`src/rtl/csa_resolve9.sv`:
```
// csa_resolve9 -- resolves a 9-bit carry-save pair (Sum, Carry) into a
// non-redundant value with a small sequential ripple adder that handles
// one 3-bit slice per clock.
//
// Ports
//   clk    : rising-edge clock for all state
//   reset  : synchronous, active-high reset
//   start  : request to resolve the presented operand pair (ignored while busy)
//   Sum    : 9-bit sum vector of the carry-save residual
//   Carry  : 9-bit carry vector, already weight-aligned (Carry[0] normally 0)
//   Result : (Sum + Carry) mod 2^9, updated only when a resolution completes
//   cout   : carry out of bit 8 for the last completed resolution
//   sign   : Result[8]
//   zero   : high when the last completed Result is 9'h000
//   busy   : high while slices are being added
//   done   : one-cycle pulse when Result/cout/sign/zero are fresh
module csa_resolve9 (
  input  logic       clk,
  input  logic       reset,
  input  logic       start,
  input  logic [8:0] Sum,
  input  logic [8:0] Carry,
  output logic [8:0] Result,
  output logic       cout,
  output logic       sign,
  output logic       zero,
  output logic       busy,
  output logic       done
);

  localparam logic [1:0] IDLE = 2'd0;
  localparam logic [1:0] ADD  = 2'd1;
  localparam logic [1:0] DONE = 2'd2;

  logic [1:0] state;
  logic [1:0] cnt;
  logic       cy;
  logic [8:0] sum_r;
  logic [8:0] carry_r;
  logic [8:0] acc;

  logic [2:0] a_sl;
  logic [2:0] b_sl;
  logic [3:0] sl;
  logic [8:0] acc_next;
  logic       accept;

  // New operands are taken only when no resolution is in flight.
  assign accept = start && ((state == IDLE) || (state == DONE));

  assign busy = (state == ADD);
  assign done = (state == DONE);
  assign sign = Result[8];

  // Slice adder: picks the slice addressed by cnt and merges its 3-bit sum
  // into a copy of the accumulator.
  always_comb begin
    // NOTE: every combinational output gets a default first so no path
    // leaves it unassigned, which would otherwise infer a latch.
    a_sl     = sum_r[2:0];
    b_sl     = carry_r[2:0];
    acc_next = acc;
    case (cnt)
      2'd1: begin
        a_sl = sum_r[5:3];
        b_sl = carry_r[5:3];
      end
      2'd2: begin
        a_sl = sum_r[8:6];
        b_sl = carry_r[8:6];
      end
      default: ;
    endcase
    sl = {1'b0, a_sl} + {1'b0, b_sl} + {3'b000, cy};
    case (cnt)
      2'd1:    acc_next[5:3] = sl[2:0];
      2'd2:    acc_next[8:6] = sl[2:0];
      default: acc_next[2:0] = sl[2:0];
    endcase
  end

  // Operand capture. These are pure datapath holding registers: they are
  // always written before use, so they carry no reset.
  always_ff @(posedge clk) begin
    // NOTE: clocked state uses non-blocking assignment so every register
    // samples pre-edge values regardless of statement order.
    if (accept) begin
      sum_r   <= Sum;
      carry_r <= Carry;
    end
  end

  // Control FSM plus accumulator and visible result registers.
  always_ff @(posedge clk) begin
    if (reset) begin
      state  <= IDLE;
      cnt    <= 2'd0;
      cy     <= 1'b0;
      acc    <= 9'h000;
      Result <= 9'h000;
      cout   <= 1'b0;
      zero   <= 1'b0;
    end else begin
      case (state)
        IDLE, DONE: begin
          if (accept) begin
            state <= ADD;
            cnt   <= 2'd0;
            cy    <= 1'b0;
          end else begin
            state <= IDLE;
          end
        end
        ADD: begin
          acc <= acc_next;
          cy  <= sl[3];
          cnt <= cnt + 2'd1;
          if (cnt == 2'd2) begin
            // Last slice: publish the completed value. The final carry goes
            // only to cout; it never wraps back into bit 0.
            Result <= acc_next;
            cout   <= sl[3];
            zero   <= (acc_next == 9'h000);
            cnt    <= 2'd0;
            state  <= DONE;
          end
        end
        default: state <= IDLE;
      endcase
    end
  end

endmodule

```
`config.mk`:
```
export PLATFORM = asap7
export DESIGN_NAME = csa_resolve9
export DESIGN_NICKNAME = d
export VERILOG_FILES = /design/src/rtl/csa_resolve9.sv
export SDC_FILE = /design/constraint.sdc
export NUM_CORES = 1
export LEC_CHECK = 0
export BUFFER_PORTS_ARGS = -buffer_cell BUFx2_ASAP7_75t_R
export CORE_UTILIZATION = 60
export CORNER = BC
export CTS_CLUSTER_SIZE = 12
export DETAILED_ROUTE_END_ITERATION = 10
export PLACE_DENSITY = 0.85
export SLEW_MARGIN = 30
export SYNTH_ARGS = -nofsm -noshare
export SYNTH_HDL_FRONTEND = slang
export SYNTH_SLANG_ARGS = --single-unit
```
`constraint.sdc`:
```
# times in ps, capacitances in fF
create_clock -name clk -period 820 [get_ports clk]
set_clock_uncertainty 15 [all_clocks]
set_input_delay 123 -clock clk [delete_from_list [all_inputs] [get_ports clk]]
set_output_delay 123 -clock clk [all_outputs]
set_load 10 [all_outputs]
```
==> impl_summary.txt, run 1 <==
----------------------------------------------------
[Die]
  Floorplan core area ... between 40 and 50 sq um
  Width of the die ... 8.74 um
  Die footprint ... 76.4 sq um
  Die Ht ... between 8 and 9 um
  Number of top-level pins ... 35
  Cell row count ... 24
  Initial Utilization ... 0.628

[Route]
  Via total after detailed routing ... approximately 1700
  Routed Antenna Nets ... 0
  Final wirelength ... 387 um
  DRC viols ... 0
  Detailed-router iteration count before antenna repair ... 3
  Via density ... just over 6
  Starting DRC count in detailed routing ... 25
  Wirelength per Cell ... roughly 1.4 um

[Clock network]
  Hold bufs inserted after CTS ... 0
  Clk sinks ... 41
  Post-CTS setup buffers ... 0
  Skew-Pair Late Insertion Delay ... around 38 ps
  TritonCTS clock tree ... built
  Clock Path Buffers ... 2
  Depth of the CTS H-tree ... 2
  Post-cts sizing count ... 0
  Inserted Clock Buffers ... 5
  Clk slew on worst S/H paths ... ~25 ps
  Clk root buf ... BUFx2_ASAP7_75t_R

[Finish]
  Commonest non-fill, non-tap cells in the layout ... 41 x DFFHQNx1_ASAP7_75t_R, 40 x BUFx2_ASAP7_75t_R, 28 x AO21x1_ASAP7_75t_R, 25 x NOR2x1_ASAP7_75t_R, 23 x INVx1_ASAP7_75t_R
  Syn-to-layout area delta ... 11.0%
  Layout Cells excl Fill ... around 280
  Antenna fix cells ... 0
  Layout Nets ... 258
  Layout cell share with drive strength beyond 1 ... 0.312
  Most common cell after layout, fill and taps aside ... DFFHQNx1_ASAP7_75t_R

[Placement]
  Input/output buffers ... 34
  Routability congestion estimate from global placement ... roughly 0.5
  HPWL Detailed ... approximately 300 um
  Number of placed instances with taps included ... ~280

[STA]
  Hold violation count in the final report ... 0
  Final sum of negative setup slack ... 0 ps
  Pins over their slew limit ... 0
  Count of endpoints failing setup in the final report ... 0
  Setup repair after global routing missed its margin ... no
  Headroom to the max-slew limit ... 0.598
  Slew at the pin closest to its max-slew limit ... approximately 130 ps
  Final clock period utilization by the worst path ... 0.474
  Fmax achieved ... roughly 2600 MHz
  Min cycle time layout ... between 300 and 400 ps

[Worst setup path]
  Data required time of the critical path ... ~840 ps
  Crit path max-delay family ... adder cells
  Type of element launching the critical path ... flop
  Critical path's largest stage delay ... about 90 ps
  Endpoint kind of the worst setup timing path ... flop
  Critical path class ... flop to flop
  Worst r2r src ... cnt[1]$_SDFFE_PP0P_
  Crit Path Max Fanout ... 21
  Buffering stage count on the worst path with inverters included ... 2
  Worst setup path startpoint ... cnt[1]$_SDFFE_PP0P_
  Critical-path top delay cell ... DFFHQNx1_ASAP7_75t_R
  Most frequent CP cell ... FAx1_ASAP7_75t_R
  Crit path DAT ... 407 ps
  Cell chain of the critical path ... INVx1 > AND2x2 > AO22x1 > AO21x1 > FAx1 > FAx1 > INVx1 > FAx1 > AND5x1 > AND4x1 > AO22x2

[Synth]
  Post-synthesis compound-gate area fraction ... 0.227
  Netlist area before placement ... roughly 27 sq um
  Fraction of synthesized cell area in xor and xnor cells ... 0.0123
  Combinational family with the most area after synthesis ... compound AO/OA/AOI/OAI gates
  Async set-or-reset flop fraction in the synthesized netlist ... 0
  Nets in the synthesized netlist ... 230
  Warnings, synthesis ... 1
  Average cell area after synthesis ... 0.132 sq um
  Total of flip-flops plus latches after synthesis ... 41
  Fraction of the mapped netlist area in simple logic gates ... 0.208
  Share of synthesized area occupied by flip-flops and latches ... 0.439
  Synth cell types ... 27
  Number of instances in the synthesized netlist ... between 200 and 250
  Post-synthesis adder-cell area fraction ... 0.0225
  Post-synth top flop ... DFFHQNx1_ASAP7_75t_R

[Min path]
  Worst min-delay path category ... flop to flop
  HP Start ... Result[8]$_SDFFE_PP0P_

[Global route]
  Overflow left after global routing ... 0
  Global-route wire length before repair ... 678 um
  GRT Resource Usage Total ... 0.0675
  Maximum number of pins on one net before global-route repair ... 39
  Via count of the first global-routing pass ... approximately 1700

[Pwr]
  Total power per unit cell area ... 5460 nW/um^2
  Static leakage power ... 0.0179 uW
  Maximum ir drop on the vdd rail ... 1.13 mV

[Run status]
  Result of the run ... completed

[Job]
  Max-Cap Viols ... 0

----------------------------------------------------
-- power breakdown --
part,total [uW],internal (uW),switching [uW]
sequential,90.8,84.3,6.51
combinational,38.7,18.2,20.6
clock,35.6,12.7,22.8
-- area by class of cell --
type                       instances  area [sq um]
fill                             254          13.2
multi-input combinational        128          12.8
sequential                        41          12.0
timing repair buffer              34          2.48
tap                               48          1.40
inverter                          24          1.06
clock buffer                       7         0.554
-- flip-flops by register name (all words and copies together), names as in the netlist --
signal / cells
cnt: 2
carry_r: 9
cy: 1
state: 2
Result: 9
cout: 1
zero: 1
sum_r: 9
acc: 7
-- per-layer routing --
layer / global-route usage / up-vias / routed length [um]
M1: - / 727 / -
M2: 0.137 / 882 / 148
M3: 0.131 / 73 / 180
M4: 0.0311 / 22 / 35
M5: 0.0325 / 0 / 22
M6: 0 / 0 / 0
M7: 0 / - / 0
-- Yosys cell counts, types with 3 or more instances --
library cell | count | area share
AND2x2_ASAP7_75t_R | 7 | 0.022
AND4x1_ASAP7_75t_R | 5 | 0.019
AO21x1_ASAP7_75t_R | 28 | 0.090
AO22x1_ASAP7_75t_R | 3 | 0.014
AOI21x1_ASAP7_75t_R | 9 | 0.039
BUFx2_ASAP7_75t_R | 5 | 0.013
BUFx3_ASAP7_75t_R | 3 | 0.0096
BUFx6f_ASAP7_75t_R | 3 | 0.016
DFFHQNx1_ASAP7_75t_R | 41 | 0.44
FAx1_ASAP7_75t_R | 3 | 0.022
INVx1_ASAP7_75t_R | 23 | 0.037
NAND2x1_ASAP7_75t_R | 16 | 0.051
NOR2x1_ASAP7_75t_R | 25 | 0.080
OA211x2_ASAP7_75t_R | 14 | 0.060
OA21x2_ASAP7_75t_R | 5 | 0.019
-- cells by family after synthesis --
| kind of cell | Yosys count |
|---|---|
| simple gates | 63 |
| compound gates | 60 |
| fa+ha+maj | 3 |
| xor+xnor | 2 |
| flops | 41 |
| buf+inv | 37 |
-- path summary, 6_finish.rpt --
path              depth (start not counted)                      to  slack (ps)
hold / removal                            1  Result[8]$_SDFFE_PP0P_          22
setup / recovery                         11       zero$_SDFFE_PP0P_         431
setup reg to reg                         11       zero$_SDFFE_PP0P_         431
hold reg to reg                           1  Result[8]$_SDFFE_PP0P_          22
-- per-stage QoR --
step,utilization,hold slack [ps],setup slack [ps],cell area (sq um),total power [uW]
floorplan,-,20.1,489,27.3,128
global placement,0.684,21.1,437,29.7,132
detailed placement,0.684,21.3,429,29.7,132
CTS,0.697,22.0,433,30.2,166
global route,0.697,22.7,416,30.2,170
finish,0.697,21.7,431,30.2,165
Note: power is estimated with default switching activity, not from simulation.
==> inputs of run 2 (changes only) <==
- CORE_UTILIZATION: 60 -> 56
- PLACE_DENSITY: 0.85 -> 0.8
- clock period: 820 -> 407 ps (I/O delays scaled with it)
==> impl_summary.txt, run 2 (synthesis gave the netlist of run 1 again) <==
----------------------------------------------------
[Run status]
  Result of the run ... completed

[Route]
  Via total after detailed routing ... ~1700
  Via density ... just under 6
  Routed Antenna Nets ... 0
  Final wirelength ... slightly above 400 um
  Detailed-router iteration count before antenna repair ... 2
  Wirelength per Cell ... 1.44 um
  DRC viols ... 0
  Starting DRC count in detailed routing ... 20

[STA]
  Pins over their slew limit ... 0
  Final sum of negative setup slack ... 0 ps
  Final clock period utilization by the worst path ... 0.862
  Headroom to the max-slew limit ... 0.588
  Fmax achieved ... ~2800 MHz
  Hold violation count in the final report ... 0
  Hold Slack ... approximately 17 ps
  Setup repair after global routing missed its margin ... no
  Slew at the pin closest to its max-slew limit ... ~130 ps
  Min cycle time layout ... 351 ps
  Count of endpoints failing setup in the final report ... 0

[Finish]
  Layout Nets ... 260
  Commonest non-fill, non-tap cells in the layout ... 41 x DFFHQNx1_ASAP7_75t_R, 39 x BUFx2_ASAP7_75t_R, 28 x AO21x1_ASAP7_75t_R, 25 x NOR2x1_ASAP7_75t_R, 23 x INVx1_ASAP7_75t_R
  Most common cell after layout, fill and taps aside ... DFFHQNx1_ASAP7_75t_R
  Syn-to-layout area delta ... 12.8%
  Largest regs ... Result x9, carry_r x9, sum_r x9
  Filler Cells Inserted ... about 280
  Layout cell share with drive strength beyond 1 ... 0.321
  Antenna fix cells ... 0

[Pwr]
  Maximum ir drop on the vdd rail ... between 2 and 2.5 mV
  Static leakage power ... 0.0184 uW
  Total power per unit cell area ... ~12000 nW/um^2

[Clock network]
  Post-CTS setup buffers ... 0
  Skew-Pair Late Insertion Delay ... 40 ps
  Clk slew on worst S/H paths ... 26 ps
  Hold bufs inserted after CTS ... 0
  Clk sinks ... 41
  Inserted Clock Buffers ... 5
  Post-cts sizing count ... 0
  TritonCTS clock tree ... built
  Clock Path Buffers ... 2
  Clk root buf ... BUFx2_ASAP7_75t_R
  Depth of the CTS H-tree ... 2

[Worst setup path]
  Critical path class ... flop to flop
  Data required time of the critical path ... 424 ps
  Crit path DAT ... ~370 ps
  Crit Path Max Fanout ... 8
  Worst Reg-to-Reg Cells ... 11
  Endpoint of the worst register-to-register path ... zero$_SDFFE_PP0P_
  Type of element launching the critical path ... flop
  Register-to-Register Setup Slack ... roughly 56 ps
  Endpoint kind of the worst setup timing path ... flop
  Worst r2r src ... cnt[1]$_SDFFE_PP0P_

[Die]
  Die footprint ... 80.6 sq um
  Die Ht ... roughly 9 um
  Cell row count ... 25
  Width of the die ... 8.98 um
  Initial Utilization ... 0.584
  Number of top-level pins ... 35
  Floorplan core area ... about 47 sq um

[Global route]
  Maximum number of pins on one net before global-route repair ... 39
  Most utilized layer in the global route result ... M2
  M2 demand-to-capacity share in global routing ... 0.145
  Via count of the first global-routing pass ... 1730
  M3 Track Usage GR ... 0.140
  M4 usage in global routing ... 0.0304
  Overflow left after global routing ... 0
  GRT Resource Usage Total ... 0.0709
  Global-route wire length before repair ... ~700 um

[Placement]
  Input/output buffers ... 34
  Routability congestion estimate from global placement ... 0.483
  HPWL Detailed ... 320 um

[Min path]
  HP Start ... Carry[0]
  Sink of the worst hold path ... carry_r[0]$_DFFE_PP_
  Worst min-delay path category ... primary input to flop
  Number of cells on the worst hold path ... 2

[Job]
  Max-Cap Viols ... 0

----------------------------------------------------
-- run 2: changes by cell type in the layout (fill, tap and decap cells not counted) --
cell,delta
BUFx2_ASAP7_75t_R,-1
BUFx4f_ASAP7_75t_R,+1
BUFx3_ASAP7_75t_R,+2
BUFx12_ASAP7_75t_R,+1
-- run 2: how the worst max path moves through the flow --
stage	from	end	cells past startpoint
2_1_floorplan	cnt[0]$_SDFFE_PP0P_	zero$_SDFFE_PP0P_	12
3_3_place_gp	cnt[1]$_SDFFE_PP0P_	zero$_SDFFE_PP0P_	11
3_5_place_dp	cnt[1]$_SDFFE_PP0P_	zero$_SDFFE_PP0P_	11
4_1_cts	cnt[1]$_SDFFE_PP0P_	zero$_SDFFE_PP0P_	11
5_1_grt	cnt[1]$_SDFFE_PP0P_	zero$_SDFFE_PP0P_	11
6_report	cnt[1]$_SDFFE_PP0P_	zero$_SDFFE_PP0P_	11
-- run 2: cell type report --
type / instances / area, sq um / area share
multi-input cells: 128 / 12.8 / 0.416
flip-flops and latches: 41 / 12.0 / 0.389
repair buffers: 36 / 2.65 / 0.0863
well taps: 50 / 1.46 / 0.0474
inverters: 24 / 1.06 / 0.0346
clock buffers: 8 / 0.831 / 0.0270
-- run 2: report_power, final --
part / internal, uW / switching (uW) / leakage (uW)
clock network: 45.0 / 48.8 / 0.000620
registers: 170 / 12.4 / 0.00657
logic: 37.0 / 42.6 / 0.0112
-- run 2: metal layers --
metal / wire [um] / up-vias
M1: - / 732
M7: 0 / -
M2: 158 / 859
M6: 0 / 0
M5: 21 / 0
M4: 35 / 25
M3: 197 / 86
-- run 2: per-stage QoR --
stage	util	total power (uW)	setup WS, ps	cell area (sq um)	std cells
floorplan	-	258	75.5	27.3	206
global route	0.659	366	42.7	30.7	287
global placement	0.641	267	63.8	29.9	279
finish	0.659	356	56.1	30.7	287
CTS	0.659	357	54.7	30.7	287
detailed placement	0.641	268	53.8	29.9	279
-- run 2: critical path: stages, from the launching register on --
cell	delay (ps)
DFFHQNx1_ASAP7_75t_R	61
INVx1_ASAP7_75t_R	20
AND2x2_ASAP7_75t_R	22
AO22x1_ASAP7_75t_R	19
AO21x1_ASAP7_75t_R	20
FAx1_ASAP7_75t_R	24
FAx1_ASAP7_75t_R	19
INVx1_ASAP7_75t_R	13
FAx1_ASAP7_75t_R	56
AND5x1_ASAP7_75t_R	35
AND4x1_ASAP7_75t_R	23
AO22x2_ASAP7_75t_R	16
==> inputs of run 3 (changes only) <==
- CELL_PAD_IN_SITES_DETAIL_PLACEMENT: default -> 0
- CELL_PAD_IN_SITES_GLOBAL_PLACEMENT: default -> 1
- CORE_UTILIZATION: 56 -> 44
- PLACE_DENSITY: 0.8 -> 0.91
- SLEW_MARGIN: 30 -> 20
==> impl_summary.txt, run 3 (synthesis gave the netlist of run 1 again) <==
----------------------------------------------------
[Run status]
  Result of the run ... completed

[Finish]
  Layout cell share with drive strength beyond 1 ... 0.318
  Filler Cells Inserted ... approximately 340
  Layout Nets ... 260
  Most common cell after layout, fill and taps aside ... DFFHQNx1_ASAP7_75t_R
  Largest regs ... Result x9, carry_r x9, sum_r x9
  Commonest non-fill, non-tap cells in the layout ... 41 x DFFHQNx1_ASAP7_75t_R, 39 x BUFx2_ASAP7_75t_R, 28 x AO21x1_ASAP7_75t_R, 25 x NOR2x1_ASAP7_75t_R, 23 x INVx1_ASAP7_75t_R
  Syn-to-layout area delta ... 12.9%
  Layout Utilization ... 0.520
  Antenna fix cells ... 0

[Clock network]
  Clk slew on worst S/H paths ... ~27 ps
  Clk root buf ... BUFx2_ASAP7_75t_R
  Depth of the CTS H-tree ... 2
  Skew-Pair Late Insertion Delay ... ~40 ps
  Clk sinks ... 41
  Hold bufs inserted after CTS ... 0
  Post-CTS setup buffers ... 0
  Clock Path Buffers ... 2
  Inserted Clock Buffers ... 5
  Post-cts sizing count ... 0
  TritonCTS clock tree ... built

[Route]
  Final wirelength ... 406 um
  Detailed-router iteration count before antenna repair ... 3
  Via density ... 5.82
  Via total after detailed routing ... 1700
  Routed Antenna Nets ... 0
  DRC viols ... 0
  Wirelength per Cell ... 1.39 um
  Starting DRC count in detailed routing ... 21

[Worst setup path]
  Critical path class ... flop to flop
  Endpoint kind of the worst setup timing path ... flop
  Type of element launching the critical path ... flop
  Cell chain of the critical path ... INVx2 > AND2x2 > AO22x1 > AO21x1 > FAx1 > FAx1 > INVx1 > FAx1 > AND5x1 > AND4x1 > AO22x2
  Register-to-Register Setup Slack ... roughly 56 ps
  Critical-path top delay cell ... DFFHQNx1_ASAP7_75t_R
  Crit path DAT ... 368 ps
  Crit Path Max Fanout ... 7
  Most frequent CP cell ... FAx1_ASAP7_75t_R
  Data required time of the critical path ... roughly 420 ps
  Critical path's largest stage delay ... 61 ps

[Pwr]
  Sw Ratio ... 0.301
  Switching power summed over all nets ... approximately 100 uW
  Combinational cell fraction of total power ... 0.230
  Maximum ir drop on the vdd rail ... around 2 mV
  Total power per unit cell area ... 11200 nW/um^2
  Design Power ... around 350 uW
  Clk pwr share ... 0.243
  Static leakage power ... 0.0183 uW
  Sequential share of power ... 0.527
  Internal cell power ... 242 uW

[STA]
  Fmax achieved ... about 2900 MHz
  Hold Slack ... around 16 ps
  Min cycle time layout ... 351 ps
  Pins over their slew limit ... 0
  Headroom to the max-slew limit ... 0.592
  Setup repair after global routing missed its margin ... no
  Count of endpoints failing setup in the final report ... 0
  Final clock period utilization by the worst path ... 0.862
  Hold violation count in the final report ... 0
  Final sum of negative setup slack ... 0 ps
  Slew at the pin closest to its max-slew limit ... between 100 and 150 ps

[Die]
  Cell row count ... 28
  Floorplan core area ... a little under 60 sq um
  Width of the die ... 9.87 um
  Initial Utilization ... 0.460
  Die Ht ... ~10 um
  Number of top-level pins ... 35
  Die footprint ... roughly 100 sq um

[Global route]
  Global-route wire length before repair ... between 700 and 800 um
  Via count of the first global-routing pass ... roughly 1700
  Maximum number of pins on one net before global-route repair ... 39
  GRT Resource Usage Total ... 0.0569
  Overflow left after global routing ... 0

[Job]
  Max-Cap Viols ... 0

[Placement]
  HPWL Detailed ... ~320 um
  Input/output buffers ... 34
  Routability congestion estimate from global placement ... between 0.5 and 0.6

[Min path]
  Worst min-delay path category ... primary input to flop

----------------------------------------------------
[run 3: cell type report]
class	instances	area [sq um]	share of cell area
clock buffers	6	0.598	0.0194
well taps	56	1.63	0.0531
flip-flops and latches	41	12.0	0.389
clock inverters	1	0.0729	0.00237
multi-input cells	128	12.8	0.416
repair buffers	36	2.65	0.0863
inverters	24	1.06	0.0346
[run 3: final timing paths]
| check | from | endpoint | depth (start not counted) |
|---|---|---|---|
| worst max-delay path | cnt[0]$_SDFFE_PP0P_ | zero$_SDFFE_PP0P_ | 11 |
| worst min-delay path | Carry[1] | carry_r[1]$_DFFE_PP_ | 2 |
| worst max register to register | cnt[0]$_SDFFE_PP0P_ | zero$_SDFFE_PP0P_ | 11 |
| worst min register to register | Result[7]$_SDFFE_PP0P_ | Result[7]$_SDFFE_PP0P_ | 1 |
[run 3: metal layers]
layer  vias to the layer above  wire length (um)  global-route usage
M1                         732                 -                   -
M2                         869               163               0.119
M3                          78               188               0.109
M4                          21                37              0.0269
M5                           0                17              0.0250
M6                           0                 0                   0
M7                           -                 0                   0
[run 3: critical path: cells and delay by family, from the launching register on]
kind                       cells  cell delay (ps)
DFF                            1               61
AOI/OAI and AO/OA              3               56
buffers and inverters          2               31
adders and majority gates      3              100
and+or+nand+nor                3               79
[run 3: metrics by stage]
| stage | worst slack [ps] | area, sq um | std cells |
|---|---|---|---|
| finish | 56.3 | 30.8 | 292 |
| global route | 44.6 | 30.8 | 292 |
| global placement | 66.2 | 30.1 | 285 |
| floorplan | 75.5 | 27.3 | 206 |
| detailed placement | 58.3 | 30.1 | 285 |
| CTS | 57.8 | 30.8 | 292 |
[run 3: power by group through the flow]
stage,Sequential (uW),Combinational [uW],Clock [uW]
global route,183,84.1,88.3
floorplan,186,71.5,0
detailed placement,188,79.7,0
global placement,188,79.0,0
finish,182,79.6,84.0
CTS,182,79.8,85.2
